File: src/rtl/tt_ternary_pkg.sv
// Shared definitions for the ternary-weight MAC: weight codes, FSM states
// and index widths fixed by the 7-bit ui_param encoding.
package tt_ternary_pkg;

    localparam int ACC_W_DEFAULT = 16;

    // Index widths follow ui_param: [6:3] = in_len-1, [2:0] = out_len-1.
    localparam int ROW_W = 4;
    localparam int COL_W = 3;

    localparam logic [1:0] W_ZERO = 2'b00;
    localparam logic [1:0] W_POS  = 2'b01;
    localparam logic [1:0] W_NEG  = 2'b11;

    typedef enum logic [1:0] {
        IDLE    = 2'd0,
        ACCUM   = 2'd1,
        OUT_MSB = 2'd2,
        OUT_LSB = 2'd3
    } state_t;

endpackage

File: src/rtl/tt_ternary_col.sv
// One output column: ternary weight decode, then load / accumulate / hold
// of a signed ACC_W-bit running sum.
module tt_ternary_col
    import tt_ternary_pkg::*;
#(
    parameter int ACC_W = ACC_W_DEFAULT
) (
    input  logic             clk,
    input  logic             rst_n,
    input  logic             load,
    input  logic             add,
    input  logic [7:0]       x,
    input  logic [1:0]       w,
    output logic [ACC_W-1:0] acc
);

    logic [ACC_W-1:0] x_ext;
    logic [ACC_W-1:0] term;
    logic [ACC_W-1:0] acc_reg;

    assign x_ext = {{(ACC_W-8){x[7]}}, x};

    // 2'b10 is an unused code and decodes to zero like W_ZERO.
    always_comb begin
        case (w)
            W_POS:   term = x_ext;
            W_NEG:   term = '0 - x_ext;
            W_ZERO:  term = '0;
            default: term = '0;
        endcase
    end

    // load replaces the sum so a new vector never inherits a stale total.
    always_ff @(posedge clk or negedge rst_n) begin
        if (!rst_n) begin
            acc_reg <= '0;
        end else if (load) begin
            acc_reg <= term;
        end else if (add) begin
            acc_reg <= acc_reg + term;
        end
    end

    assign acc = acc_reg;

endmodule

File: src/rtl/tt_um_ternary_mac.sv
// Ternary-weight matrix-vector MAC: streams activations in, accumulates all
// columns in parallel, then emits each column's sum as MSB/LSB byte pairs.
module tt_um_ternary_mac
    import tt_ternary_pkg::*;
#(
    parameter int MAX_IN_LEN  = 16,
    parameter int MAX_OUT_LEN = 8,
    parameter int ACC_W       = ACC_W_DEFAULT
) (
    input  logic                               clk,
    input  logic                               rst_n,
    input  logic                               ena,
    input  logic [7:0]                         ui_input,
    input  logic [6:0]                         ui_param,
    input  logic [2*MAX_IN_LEN*MAX_OUT_LEN-1:0] ui_weights,
    output logic [7:0]                         uo_output,
    output logic                               uo_valid,
    output logic                               uo_busy
);

    localparam int ROWS    = 1 << ROW_W;
    localparam int COLS    = 1 << COL_W;
    localparam int ROW_BITS = 2 * MAX_OUT_LEN;

    state_t             state_reg, state_next;
    logic [ROW_W-1:0]   row_reg, row_next;
    logic [COL_W-1:0]   col_reg, col_next;
    logic [COL_W-1:0]   out_last_reg, out_last_next;

    logic [ROW_W-1:0]   in_last;
    logic [ROW_W-1:0]   row_sel;
    logic [ROW_BITS-1:0] row_w;
    logic               col_load;
    logic               col_add;
    logic [ACC_W-1:0]   acc_sel;

    logic [ROW_BITS-1:0] weight_rows [ROWS];
    logic [ACC_W-1:0]    acc_cols    [COLS];

    assign in_last  = ui_param[6:3];
    assign col_load = (state_reg == IDLE)  && ena;
    assign col_add  = (state_reg == ACCUM) && ena;

    // Rows are padded to the full index range so row_reg never indexes out of bounds.
    genvar gi;
    generate
        for (gi = 0; gi < ROWS; gi++) begin : g_row
            if (gi < MAX_IN_LEN) begin : g_used
                assign weight_rows[gi] = ui_weights[ROW_BITS*gi +: ROW_BITS];
            end else begin : g_pad
                assign weight_rows[gi] = '0;
            end
        end
    endgenerate

    // The first activation of a vector always uses row 0, whatever row_reg holds.
    assign row_sel = (state_reg == IDLE) ? '0 : row_reg;
    assign row_w   = weight_rows[row_sel];

    generate
        for (gi = 0; gi < COLS; gi++) begin : g_col
            if (gi < MAX_OUT_LEN) begin : g_used
                tt_ternary_col #(
                    .ACC_W (ACC_W)
                ) u_col (
                    .clk   (clk),
                    .rst_n (rst_n),
                    .load  (col_load),
                    .add   (col_add),
                    .x     (ui_input),
                    .w     (row_w[2*gi +: 2]),
                    .acc   (acc_cols[gi])
                );
            end else begin : g_pad
                assign acc_cols[gi] = '0;
            end
        end
    endgenerate

    always_comb begin
        state_next    = state_reg;
        row_next      = row_reg;
        col_next      = col_reg;
        out_last_next = out_last_reg;
        case (state_reg)
            IDLE: begin
                if (ena) begin
                    row_next      = {{(ROW_W-1){1'b0}}, 1'b1};
                    col_next      = '0;
                    out_last_next = ui_param[2:0];
                    state_next    = (in_last == '0) ? OUT_MSB : ACCUM;
                end
            end
            ACCUM: begin
                if (ena) begin
                    out_last_next = ui_param[2:0];
                    if (row_reg == in_last) begin
                        row_next   = '0;
                        col_next   = '0;
                        state_next = OUT_MSB;
                    end else begin
                        row_next = row_reg + 1'b1;
                    end
                end
            end
            OUT_MSB: begin
                state_next = OUT_LSB;
            end
            OUT_LSB: begin
                if (col_reg == out_last_reg) begin
                    col_next   = '0;
                    state_next = IDLE;
                end else begin
                    col_next   = col_reg + 1'b1;
                    state_next = OUT_MSB;
                end
            end
            default: begin
                state_next = IDLE;
            end
        endcase
    end

    always_ff @(posedge clk or negedge rst_n) begin
        if (!rst_n) begin
            state_reg    <= IDLE;
            row_reg      <= '0;
            col_reg      <= '0;
            out_last_reg <= '0;
        end else begin
            state_reg    <= state_next;
            row_reg      <= row_next;
            col_reg      <= col_next;
            out_last_reg <= out_last_next;
        end
    end

    // Outputs decode purely from registers, so reset clears them at once.
    assign acc_sel  = acc_cols[col_reg];
    assign uo_valid = (state_reg == OUT_MSB) || (state_reg == OUT_LSB);
    assign uo_busy  = (state_reg != IDLE);

    always_comb begin
        case (state_reg)
            OUT_MSB: uo_output = acc_sel[15:8];
            OUT_LSB: uo_output = acc_sel[7:0];
            default: uo_output = 8'h00;
        endcase
    end

endmodule

File: config.mk
export PLATFORM = asap7
export DESIGN_NAME = tt_um_ternary_mac
export DESIGN_NICKNAME = d
export VERILOG_FILES = /design/src/rtl/tt_ternary_pkg.sv /design/src/rtl/tt_ternary_col.sv /design/src/rtl/tt_um_ternary_mac.sv
export SDC_FILE = /design/constraint.sdc
export NUM_CORES = 1
export LEC_CHECK = 0
export BUFFER_PORTS_ARGS = -buffer_cell BUFx2_ASAP7_75t_R
export CORE_MARGIN = 1.2
export CORE_UTILIZATION = 35
export CORNER = BC
export CTS_CLUSTER_SIZE = 20
export DETAILED_ROUTE_END_ITERATION = 16
export PLACE_DENSITY = 0.57
export RECOVER_POWER = 50
export SLEW_MARGIN = 5
export SYNTH_ARGS = -nofsm -noshare
export SYNTH_HDL_FRONTEND = slang
export SYNTH_SLANG_ARGS = --single-unit
File: constraint.sdc
# times in ps, capacitances in fF
create_clock -name clk -period 490 [get_ports clk]
set_clock_uncertainty 20 [all_clocks]
set_input_delay 24.5 -clock clk [delete_from_list [all_inputs] [get_ports clk]]
set_output_delay 24.5 -clock clk [all_outputs]
set_load 1 [all_outputs]
# --- Word level (Yosys, flattened, before mapping) ---
# Cells that the tools add are included.
op_classes:
  n_reduce_logical: 14
  bitwise: 2
  order_cmp: 2
  mux: 47
  eq_ne: 24
  addsub: 11
ops:
  columns: ["cell", "count"]
  rows:
  - ["16-bit two-way mux", 20]
  - ["16-bit case mux with 2 select lines", 8]
  - ["16-bit adder", 8]
  - ["16-bit binary-select mux with 4-bit select", 1]
  - ["16-bit binary-select mux with 3-bit select", 1]
  - ["2-bit == test, second input constant", 10]
  - ["2-bit by 1-bit == test with 1-bit output, second input constant", 9]
  - ["4-bit two-way mux", 4]
  - ["8-bit case mux with 2 select lines", 1]
  - ["3-bit two-way mux", 4]
  - ["2-bit two-way mux", 5]
  - ["3-bit case mux with 3 select lines", 1]
  - ["1-bit by 8-bit subtractor with 9-bit output, first input constant", 1]
  - ["2-bit case mux with 4 select lines", 1]
  - ["4-bit case mux with 2 select lines", 1]
  - ["3-bit AND reduction", 2]
  - ["2-bit nonzero test", 3]
  - ["5-bit greater-or-equal comparator, second input constant", 1]
  - ["4-bit NOT with 5-bit output", 1]
  - ["4-bit by 1-bit adder with 4-bit output, second input constant", 1]
  - ["4-bit == test", 1]
  - ["4-bit greater-or-equal comparator, second input constant", 1]
  - ["4-bit zero test", 1]
  - ["2-bit inequality test, second input constant", 2]
  - ["other kinds (11)", 12]
word_totals:
  input_bits: 274
  ff_bits: 140

# --- Logic depth before layout (Yosys ltp) ---
# Gate-level depths: netlist of run 1.
logic_depth:
  word_depth: 11
  ltp_mapped: 22
  ltp_nobuf: 18

# --- Hierarchy ---
# From an unflattened synthesis of run 1, not the netlist that was laid out.
hier_totals:
  cells_unflattened: 3035
  hier_area_um2: 339.422
modules_own_cells:
  columns: ["module", "cells_each", "area_each_um2", "n_inst"]
  rows:
  - ["tt_ternary_col", 285, 33.184, 8]
  - ["tt_um_ternary_mac", 755, 73.950, 1]

# --- Worst setup path before layout of run 1 ---
# No wires, ideal clock.
synth_path:
  path_type: "reg-to-reg"
  startpoint: "reg state_reg[0]"
  endpoint: "reg g_col[1].g_used.u_col.acc_reg[10]"
  path_buffers: 4
  arrival_ps: 440.2
  setup_time_ps: 14.7
  path_stages_with_launch: 21
  slack_ps: 15.1
  cell_sequence: "DFFASRHQNx1 > BUFx6f > AND2x4 > INVx4 > AND3x4 > BUFx12f > BUFx6f > AOI221x1 > AO221x1 > AND2x2 > BUFx3 > NOR2x1 > FAx1 > AOI211x1 > OR4x1 > AO32x1 > AOI21x1 > AND3x1 > OA21x2 > OA21x2 > AO21x1"
synth_between:
  elab_chain_cells: 11
  elab_cells_between_ends: 16
  classes_between: "add/sub (1); eq/ne (3); mux (7); bitwise (1); reduce/logical (4)"
synth_lines:
  columns: ["element", "line_no", "rtl"]
  rows:
  - ["from (decl)", "tt_um_ternary_mac.sv:25", "state_t state_reg, state_next;"]
  - ["from (signal assigned)", "tt_um_ternary_mac.sv:131", "state_reg <= state_next;"]
  - ["2-bit zero test", "tt_um_ternary_mac.sv:41, tt_um_ternary_mac.sv:57", null]
  - ["4-bit two-way mux", "tt_um_ternary_mac.sv:57", "assign row_sel = (state_reg == IDLE) ? '0 : row_reg;"]
  - ["4-bit NOT with 5-bit output (implied by the code)", "tt_um_ternary_mac.sv:58", "assign row_w = weight_rows[row_sel];"]
  - ["16-bit binary-select mux with 4-bit select", "tt_um_ternary_mac.sv:58", null]
  - ["16-bit two-way mux (implied by the code) (2 in a row)", "tt_um_ternary_mac.sv:58", null]
  - ["2-bit == test / 2-bit by 1-bit == test with 1-bit output (equally long branches)", "tt_ternary_col.sv:25", "case (w)"]
  - ["16-bit case mux with 2 select lines", "tt_ternary_col.sv:25", null]
  - ["16-bit adder", "tt_ternary_col.sv:40", "acc_reg <= acc_reg + term;"]
  - ["16-bit two-way mux", "tt_ternary_col.sv:39", "end else if (add) begin"]
  - ["16-bit two-way mux", "tt_ternary_col.sv:37", "end else if (load) begin"]
  - ["to (signal assigned)", "tt_ternary_col.sv:38", "acc_reg <= term;"]
  - ["to (signal assigned)", "tt_ternary_col.sv:40", null]
  - ["to (decl)", "tt_ternary_col.sv:19", "logic [ACC_W-1:0] acc_reg;"]
# Several ways; a longest one is shown, not always the timed one. The select of a mux whose other input is x is not followed.
# A chain may end at the register's enable or synchronous reset.

# --- Worst setup path after layout of run 1 ---
layout_path:
  startpoint: "reg row_reg[0]"
  endpoint: "reg g_col[0].g_used.u_col.acc_reg[12]"
layout_between:
  elab_chain_cells: 10
  elab_cells_between_ends: 11
  classes_between: "add/sub (1); eq/ne (2); mux (7); bitwise (1)"
layout_lines:
  columns: ["element", "line_no", "rtl"]
  rows:
  - ["from (decl)", "tt_um_ternary_mac.sv:26", "logic [ROW_W-1:0] row_reg, row_next;"]
  - ["from (signal assigned)", "tt_um_ternary_mac.sv:132", "row_reg <= row_next;"]
  - ["4-bit two-way mux (*)", "tt_um_ternary_mac.sv:57", null]
  - ["4-bit NOT with 5-bit output (implied by the code) (*)", "tt_um_ternary_mac.sv:58", null]
  - ["16-bit binary-select mux with 4-bit select (*)", "tt_um_ternary_mac.sv:58", null]
  - ["16-bit two-way mux (implied by the code) (*) (2 in a row)", "tt_um_ternary_mac.sv:58", null]
  - ["2-bit == test / 2-bit by 1-bit == test with 1-bit output (equally long branches)", "tt_ternary_col.sv:25", null]
  - ["16-bit case mux with 2 select lines (*)", "tt_ternary_col.sv:25", null]
  - ["16-bit adder", "tt_ternary_col.sv:40", null]
  - ["16-bit two-way mux", "tt_ternary_col.sv:39", null]
  - ["16-bit two-way mux (*)", "tt_ternary_col.sv:37", null]
  - ["to (signal assigned)", "tt_ternary_col.sv:38", null]
  - ["to (signal assigned)", "tt_ternary_col.sv:40", null]
  - ["to (decl)", "tt_ternary_col.sv:19", null]
# Mark *: on every way between the ends. The rest lies on a longest branch, timed or not. The select of a mux whose other input is x is not followed.

==> results of run 1 <==
-- final timing paths --
kind,startpoint,end,slack (ps),cells after the start
max,row_reg[0],g_col[0].g_used.u_col.acc[12],7,17
min,ena,g_col[1].g_used.u_col.acc[11],8,3
min reg2reg,g_col[7].g_used.u_col.acc[1],g_col[7].g_used.u_col.acc[1],20,1
min in group asynchronous,rst_n,g_col[0].g_used.u_col.acc[8],20,6
max reg2reg,row_reg[0],g_col[0].g_used.u_col.acc[12],7,17
max in group asynchronous,rst_n,g_col[2].g_used.u_col.acc[9],305,7
-- power breakdown --
group	total, mW	internal (mW)	switching (mW)
Clock	0.607	0.369	0.238
Combinational	7.81	3.50	4.31
Sequential	1.18	0.717	0.467
Total	9.60	4.59	5.01
-- cells by family after synthesis --
kind of cell,synth area share (%)
AOI/OAI and AO/OA,43.41
xor gates and xnor gates,4.498
adders and majority gates,1.257
buffers and inverters,8.424
DFF,15.67
other,0.01291
and+or+nand+nor,26.73
-- critical path: stages, from the launching register on --
cell	delay [ps]
DFFASRHQNx1	55
BUFx3	20
BUFx4	31
AND2x2	25
AO21x1	18
AOI22x1	20
AO221x1	24
OA21x2	20
AND2x2	17
NOR2x1	10
FAx1	35
OA22x2	24
AOI22x1	13
AO21x1	33
AOI21x1	23
AND5x1	32
OR3x1	13
AO221x1	18
-- cells in the mapped netlist (102+ instances only) --
| library cell | instances | share of area (%) |
|---|---|---|
| AO21x1 | 324 | 8.4 |
| BUFx2 | 236 | 5.1 |
| NAND2x1 | 231 | 6.0 |
| AND2x2 | 181 | 4.7 |
| INVx1 | 163 | 2.1 |
| OR3x1 | 149 | 3.8 |
| OA211x2 | 147 | 5.1 |
| DFFASRHQNx1 | 140 | 16 |
| OA21x2 | 127 | 3.8 |
| NOR2x1 | 119 | 3.1 |
| AO221x1 | 116 | 5.0 |
| AND3x1 | 103 | 2.7 |
| OAI21x1 | 103 | 3.5 |
| AOI21x1 | 102 | 3.5 |
-- repair_timing --
action	4_1_cts	5_1_grt
setup buffers	0	11
gates resized for setup	0	10
endpoints found under the setup margin	0	7
hold buffers	30	0
hold endpoints to repair	162	0
-- per-layer routing --
layer  track usage (%)  up-vias
M1                   -    11380
M4               4.728      131
M3               23.81     2311
M6                   0        0
M7                   0        -
M2               26.79    17480
M5               1.622        2
-- final cells by class --
| type | instances | area (sq um) | share of cell area [%] |
|---|---|---|---|
| multi-input cells | 2341 | 257.2 | 68.97 |
| flip-flops and latches | 140 | 53.07 | 14.23 |
| clock buffers | 20 | 6.007 | 1.611 |
| tie cells | 140 | 6.124 | 1.642 |
| well taps | 286 | 8.340 | 2.236 |
| clock inverters | 11 | 0.9914 | 0.2658 |
| inverters | 165 | 7.290 | 1.955 |
| repair buffers | 419 | 33.91 | 9.093 |
-- metrics by stage --
stage | TNS, ps | utilization, % | std cells | worst slack, ps
after floorplan | 0 | - | 3053 | 15.11
after global placement | 0 | 37.92 | 3450 | 14.46
after detailed placement | 0 | 37.92 | 3450 | 12.07
after CTS | 0 | 38.88 | 3511 | 3.759
after global routing | -1.006 | 39.02 | 3522 | -1.006
final | 0 | 39.02 | 3522 | 6.992
==> metrics.cfg, run 1 <==
[die]
die_w_microns = 33.51
boundaryPins = 284
initial_core_util_pct = 35.44
row_count = 114
die_h_microns = 33.51
core_sq_um = 955.7
die-area_sq_um = 1123

[clock_tree]
cts_buffers = 17
cts_buffer_depth = 2
cts_tree = built
cts.sinks = 140
path_clk_slew_ps = 15
htree_levels = 4
root_buffer = BUFx8
worstSkewPairLatency_ps = 67

[yosys]
synth_cell_type_count = 50
synthesis.area_sq_um = 338.7
yosysWarnings = 1
ys_seq_area_share_pct = 15.67
ys_ff_latch = 140
synthCells = 2914
ys_dominant_reg_cell = DFFASRHQNx1
avgSynthCellArea_sq_um = 0.1162
synthArstFlopShare_pct = 100.0

[final_layout]
layout-drive-gt1-share_pct = 35.26
syn2layout_area_growth_pct = 10.11
finish.instance_area_sq_um = 373.0
nets = 3506
n_fill_cell = 5076
final_cell_mix = AO21x1, BUFx2, NAND2x1, AND2x2, INVx1
antenna_cells = 0
largest_reg_flops = 128
final_common_cell = AO21x1

[timing]
clock.fmax_ghz = 2.070
hold_viol = 0
holdWs_ps = 7.875
setup_viol_count_final = 0
layout_worst_path_cycle_share_pct = 98.57
final_max_slew_viol_count = 0
finalCriticalPeriod_ps = 483.0
worstMarginPinSlew_ps = 291.4
slew_headroom_pct = 8.941

[worst_setup_path]
path_class = register to register
crit_fanout = 32
cp.arrival_ps = 510
crit_required_ps = 517
start_kind = register
worstSetupEndpointType = register

[drt]
firstDrtPassIters = 6
wirelength_microns = 11330
dr_total_vias = 31310
m2Wirelength_microns = 4162
drc_errors = 0
ant_nets = 0
via_per_inst = 8.889
initialDrtViolationCount = 951
wl_m3_microns = 5560
routed-wl-m4_microns = 1437
avgRoutedWirePerCell_microns = 3.216

[grt]
grtUsageTotal_pct = 11.73
grt_pass1_vias = 25950
grt_pass1_wl_microns = 16250
grt_max_degree = 75
grt_overflow_total = 0

[placement]
routabilityCongestion = 0.6081
port_buffers = 283
placed_cell_area_sq_um = 362.4
dp_hpwl_microns = 8766

[hold_path]
worstHoldPathType = primary input to register

[power]
ir_drop_uv = 6809
power_density_nw_per_um2 = 25740
totalPowerFinal_mw = 9.602
power.leakage_nw = 220.9

[status]
status = complete, no violations

[run]
drv_cap = 0

(Power assumes the default switching activity.)
==> run 2, diff against run 1 <==
Settings changed: RECOVER_POWER 50 to unset.
==> metrics.cfg, run 2 (same netlist as run 1, synthesis figures left out) <==
[status]
status = complete, no violations

[drt]
avgRoutedWirePerCell_microns = 3.216  ; unchanged
firstDrtPassIters = 6  ; unchanged
wirelength_microns = 11330  ; unchanged
ant_nets = 0  ; unchanged
initialDrtViolationCount = 951  ; unchanged
via_per_inst = 8.886  ; about the same
wl_m3_microns = 5560  ; unchanged
routed-wl-m4_microns = 1438  ; about the same
drc_errors = 0  ; unchanged
m2Wirelength_microns = 4161  ; about the same
dr_total_vias = 31300  ; -0.026%

[timing]
setup_viol_count_final = 0  ; unchanged
holdWs_ps = 5.918  ; -1.957 ps
finalCriticalPeriod_ps = 483.0  ; +0.01110 ps
final_max_slew_viol_count = 0  ; unchanged
fin_ws_ps = 6.981  ; -0.01110 ps
slew_headroom_pct = 35.70  ; +27 points
tns_ps = 0  ; unchanged
layout_worst_path_cycle_share_pct = 98.58  ; about the same
hold_viol = 0  ; unchanged
worstMarginPinSlew_ps = 205.7  ; -85.64 ps
clock.fmax_ghz = 2.070  ; about the same

[clock_tree]
cts.sinks = 140  ; unchanged
cts_buffers = 17  ; unchanged
cts_tree = built
root_buffer = BUFx8
path_clk_slew_ps = 15  ; about the same
cts_buffer_depth = 2  ; unchanged
htree_levels = 4  ; unchanged
worstSkewPairLatency_ps = 67  ; about the same

[final_layout]
largest_reg_flops = 128  ; unchanged
final_cell_mix = AO21x1, BUFx2, NAND2x1, AND2x2, INVx1
n_fill_cell = 5074  ; -0.039%
final_util_pct = 39.03  ; about the same
layout-drive-gt1-share_pct = 35.26  ; unchanged
syn2layout_area_growth_pct = 10.14  ; about the same
antenna_cells = 0  ; unchanged
final_common_cell = AO21x1
nets = 3506  ; unchanged
final_cells = 3522  ; unchanged

[grt]
grt_max_degree = 75  ; unchanged
grt_pass1_vias = 25950  ; unchanged
grt_overflow_total = 0  ; unchanged
grtUsageTotal_pct = 11.73  ; unchanged
grt_pass1_wl_microns = 16250  ; unchanged

[worst_setup_path]
max_stage_delay_ps = 55  ; about the same
path_delay_family = compound AO/OA/AOI/OAI gates
worstSetupEndpointType = register
r2r-start = row_reg[0]
worstPathCellList = BUFx3 -> BUFx4 -> AND2x2 -> AO21x1 -> AOI22x1 -> AO221x1 -> OA21x2 -> AND2x2 -> NOR2x1 -> FAx1 -> OA22x2 -> AOI22x1 -> AO21x1 -> AOI21x1 -> AND5x1 -> OR3x1 -> AO221x1
r2r_slack_ps = 7  ; about the same
timing.rr.end = g_col[0].g_used.u_col.acc[12]
reg2reg_depth = 17  ; unchanged
slowest_stage = DFFASRHQNx1
cp.arrival_ps = 510  ; about the same
start_kind = register
path_class = register to register
crit_fanout = 32  ; unchanged
worst-path-buf-inv = 2  ; unchanged
crit_required_ps = 517  ; about the same

[placement]
dpl_worst_slack_ps = 12.07  ; unchanged
dp_hpwl_microns = 8766  ; unchanged
port_buffers = 283  ; unchanged
routabilityCongestion = 0.6081  ; unchanged
placed_cells = 3450  ; unchanged

[die]
die-area_sq_um = 1123  ; unchanged
row_count = 114  ; unchanged
initial_core_util_pct = 35.44  ; unchanged
boundaryPins = 284  ; unchanged
core_sq_um = 955.7  ; unchanged
die_w_microns = 33.51  ; unchanged
die_h_microns = 33.51  ; unchanged

[power]
internal-power_mw = 4.587  ; about the same
power_density_nw_per_um2 = 25740  ; about the same
ir_drop_uv = 6808  ; about the same
p_seq_share_pct = 12.3  ; about the same
power.leakage_nw = 221.0  ; about the same
switching_share_pct = 52.22  ; about the same
switchingPower_mw = 5.014  ; about the same
power_frac_comb_pct = 81.3  ; about the same
p_clk_share_pct = 6.3  ; about the same

[hold_path]
worstHoldPathType = primary input to asynchronous set/reset pin

[run]
drv_cap = 0  ; unchanged

run 2: worst max path at each step:
| stage | from | end | slack, ps | cells after the start |
|---|---|---|---|---|
| 2_1_floorplan | state_reg[0] | g_col[1].g_used.u_col.acc[10] | 15 | 20 |
| 3_3_place_gp | row_reg[0] | g_col[1].g_used.u_col.acc[8] | 14 | 18 |
| 3_5_place_dp | row_reg[0] | g_col[1].g_used.u_col.acc[8] | 12 | 18 |
| 4_1_cts | row_reg[0] | g_col[1].g_used.u_col.acc[8] | 4 | 18 |
| 5_1_grt | row_reg[0] | g_col[0].g_used.u_col.acc[12] | -1 | 17 |
| 6_report | row_reg[0] | g_col[0].g_used.u_col.acc[12] | 7 | 17 |
run 2: worst reg2reg max path, stage delays in order (launching register included):
cell	delay, ps
DFFASRHQNx1	55
BUFx3	21
BUFx4	32
AND2x2	32
AO21x1	18
AOI22x1	20
AO221x1	25
OA21x2	20
AND2x2	17
NOR2x1	10
FAx1	35
OA22x2	25
AOI22x1	13
AO21x1	33
AOI21x1	24
AND5x1	33
OR3x1	13
AO221x1	18
run 2: through the flow:
stage / instance area (sq um) / power (mW)
after detailed placement: 362.4 / 8.844
after global placement: 362.4 / 8.824
after floorplan: 344.8 / 8.019
after CTS: 371.6 / 9.469
final: 373.1 / 9.602
after global routing: 373.1 / 9.916
run 2: per-layer routing:
metal | track usage, % | vias to the layer above | part of all wire, %
M1 | - | 11380 | -
M2 | 26.79 | 17470 | 37
M3 | 23.81 | 2307 | 49
M4 | 4.728 | 131 | 13
M5 | 1.622 | 2 | 1.5
M6 | 0 | 0 | 0
M7 | 0 | - | 0
run 2: layout make-up:
type	count	area, sq um	area share, %
Clock buffer	20	6.007	1.610
Tie cell	140	6.124	1.641
Inverter	165	7.290	1.954
Clock inverter	11	0.9914	0.2658
Timing Repair Buffer	419	34.02	9.118
Tap cell	286	8.340	2.236
Sequential cell	140	53.07	14.23
Multi-Input combinational cell	2341	257.2	68.95
run 2: what timing repair did:
item	4_1_cts	5_1_grt
hold buffers	30	0
setup buffers	0	11
hold endpoints to repair	162	0
setup endpoints to repair	0	7
resized for setup	0	10
run 2: power groups by stage:
stage                     Sequential [mW]  Combinational, mW  Clock, mW
after floorplan                     0.889               7.13          0
after global placement               1.18               7.64          0
after detailed placement             1.18               7.66          0
after CTS                            1.18               7.68      0.614
after global routing                 1.20               8.08      0.629
final                                1.18               7.81      0.607
==> run 3, diff against run 2 <==
Settings changed: PLACE_DENSITY 0.57 to 0.55.
Clock period 490 ps to 584 ps, I/O delays scaled along.
==> metrics.cfg, run 3 (same netlist as run 1, synthesis figures left out) <==
[status]
status = complete, but fails checks
failed_checks = negative hold slack

[timing]
rsz0062_at_grt = false
setup_viol_count_final = 0  ; unchanged
layout_worst_path_cycle_share_pct = 93.72  ; -4.9 points
clock.fmax_ghz = 1.827  ; -12%
tns_ps = 0  ; unchanged
worstMarginPinSlew_ps = 291.3  ; +85.52 ps
finalCriticalPeriod_ps = 547.3  ; +64.32 ps
slew_headroom_pct = 8.978  ; -27 points
final_max_slew_viol_count = 0  ; unchanged
hold_viol = 3  ; +3
holdWs_ps = -0.5756  ; -6.493 ps

[final_layout]
syn2layout_area_growth_pct = 7.954
nets = 3428  ; -2.2%
layout-drive-gt1-share_pct = 33.65  ; -1.6 points
final_cell_mix = AO21x1, BUFx2, NAND2x1, AND2x2, INVx1
antenna_cells = 0  ; unchanged
final_common_cell = AO21x1
largest_reg_flops = 128  ; unchanged

[die]
initial_core_util_pct = 35.44  ; unchanged
core_sq_um = 955.7  ; unchanged
boundaryPins = 284  ; unchanged
die_h_microns = 33.51  ; unchanged
die-area_sq_um = 1123  ; unchanged
row_count = 114  ; unchanged
die_w_microns = 33.51  ; unchanged

[drt]
firstDrtPassIters = 6  ; unchanged
via_per_inst = 9.067  ; +2.0%
initialDrtViolationCount = 847  ; -11%
drc_errors = 0  ; unchanged
ant_nets = 0  ; unchanged
avgRoutedWirePerCell_microns = 3.311  ; +2.9%
dr_total_vias = 31240  ; -0.20%
wirelength_microns = 11410  ; +0.69%

[power]
power.leakage_nw = 213.5  ; -3.4%
totalPowerFinal_mw = 7.927  ; -17%
ir_drop_uv = 5563  ; -18%
p_seq_share_pct = 12.5  ; +0.2 points
power_frac_comb_pct = 80.7  ; -0.6 points
switching_share_pct = 52.62  ; +0.40 points
p_clk_share_pct = 6.8  ; +0.5 points
switchingPower_mw = 4.171  ; -17%
internal-power_mw = 3.756  ; -18%
power_density_nw_per_um2 = 21680  ; -16%

[worst_setup_path]
r2r-start = row_reg[0]
worstSetupEndpointType = register
r2r_slack_ps = 37  ; +30 ps
timing.rr.end = g_col[1].g_used.u_col.acc[10]
path_class = register to register
start_kind = register
crit_fanout = 40  ; +25%
crit_required_ps = 611  ; +94 ps
crit_path_start = row_reg[0]
cp.arrival_ps = 574  ; +64 ps
reg2reg_depth = 15  ; -2
critPathCapture = g_col[1].g_used.u_col.acc[10]

[grt]
grt_max_degree = 134  ; +79%
grt_pass1_vias = 25540  ; -1.6%
grt_pass1_wl_microns = 16260  ; about the same
grtUsageTotal_pct = 11.81  ; +0.084 points
grt_overflow_total = 0  ; unchanged

[placement]
port_buffers = 283  ; unchanged
routabilityCongestion = 0.6191  ; +1.8%
dp_hpwl_microns = 8653  ; -1.3%

[clock_tree]
htree_levels = 4  ; unchanged
cts_buffers = 17  ; unchanged
cts_resized = 0  ; unchanged
path_clk_slew_ps = 13  ; -3 ps
postCtsSetupBuffers = 0  ; unchanged
cts.sinks = 140  ; unchanged
cts_tree = built
worstSkewPairLatency_ps = 65  ; -2 ps
root_buffer = BUFx8
cts_buffer_depth = 2  ; unchanged

[run]
drv_cap = 0  ; unchanged

[hold_path]
worstHoldPathType = primary input to asynchronous set/reset pin

[run 3: cell types whose count changed in the layout (fill, tap and decap cells not counted), sizes merged]
cell,before,now
BUF,439,366
INV,176,172
[run 3: through the flow]
stage / std cells / util [%] / cell area, sq um / setup WS (ps)
finish: 3445 / 38.26 / 365.7 / 36.66
global route: 3445 / 38.26 / 365.7 / 27.42
CTS: 3445 / 38.26 / 365.7 / 51.98
detailed placement: 3393 / 37.32 / 356.7 / 58.01
global placement: 3393 / 37.32 / 356.7 / 55.79
floorplan: 3053 / - / 344.8 / 109.1
[run 3: final cells by class]
cell class | count | area, sq um
flip-flops and latches | 140 | 53.07
fillers | 5047 | 590.1
multi-input cells | 2341 | 257.2
repair buffers | 341 | 26.13
clock inverters | 7 | 0.5686
inverters | 165 | 7.290
well taps | 286 | 8.340
tie cells | 140 | 6.124
clock buffers | 25 | 6.940
[run 3: critical path: stages (launching register included)]
cell	delay [ps]
DFFASRHQNx1	75
AND2x2	31
BUFx3	38
AOI22x1	21
AO221x1	41
AND2x2	37
NOR2x1	19
FAx1	39
AOI211x1	16
OR4x1	36
AO32x1	32
AOI21x1	34
AND3x1	22
OA21x2	15
OA21x2	15
AO21x1	11
[run 3: worst min path at each step]
stage | start | to | slack [ps] | depth (start not counted)
floorplan | rst_n | col_reg[0] | -8 | 0
finish | rst_n | g_col[7].g_used.u_col.acc[12] | -0.6 | 4
global route | rst_n | g_col[7].g_used.u_col.acc[12] | 2 | 4
detailed placement | g_col[7].g_used.u_col.acc[1] | g_col[7].g_used.u_col.acc[1] | 20 | 1
CTS | ui_input[0] | g_col[7].g_used.u_col.acc[0] | 0.5 | 4
global placement | g_col[7].g_used.u_col.acc[1] | g_col[7].g_used.u_col.acc[1] | 19 | 1
[run 3: power groups by stage]
stage	Sequential (mW)	Combinational, mW	Clock (mW)
floorplan	0.746	5.98	0
global placement	0.995	6.29	0
detailed placement	0.991	6.30	0
CTS	0.988	6.32	0.543
global route	1.01	6.61	0.557
finish	0.994	6.40	0.537
[run 3: timing repair]
action,4_1_cts,5_1_grt
setup endpoints to repair,0,0
hold buffers,20,0
endpoints found under the hold margin,51,0
[run 3: routing by layer]
| metal | GRT usage (%) | wire length [microns] |
|---|---|---|
| M2 | 28.09 | 4388 |
| M3 | 23.19 | 5461 |
| M4 | 4.676 | 1395 |
| M5 | 1.559 | 160 |
| M6 | 0 | 0 |
| M7 | 0 | 0 |
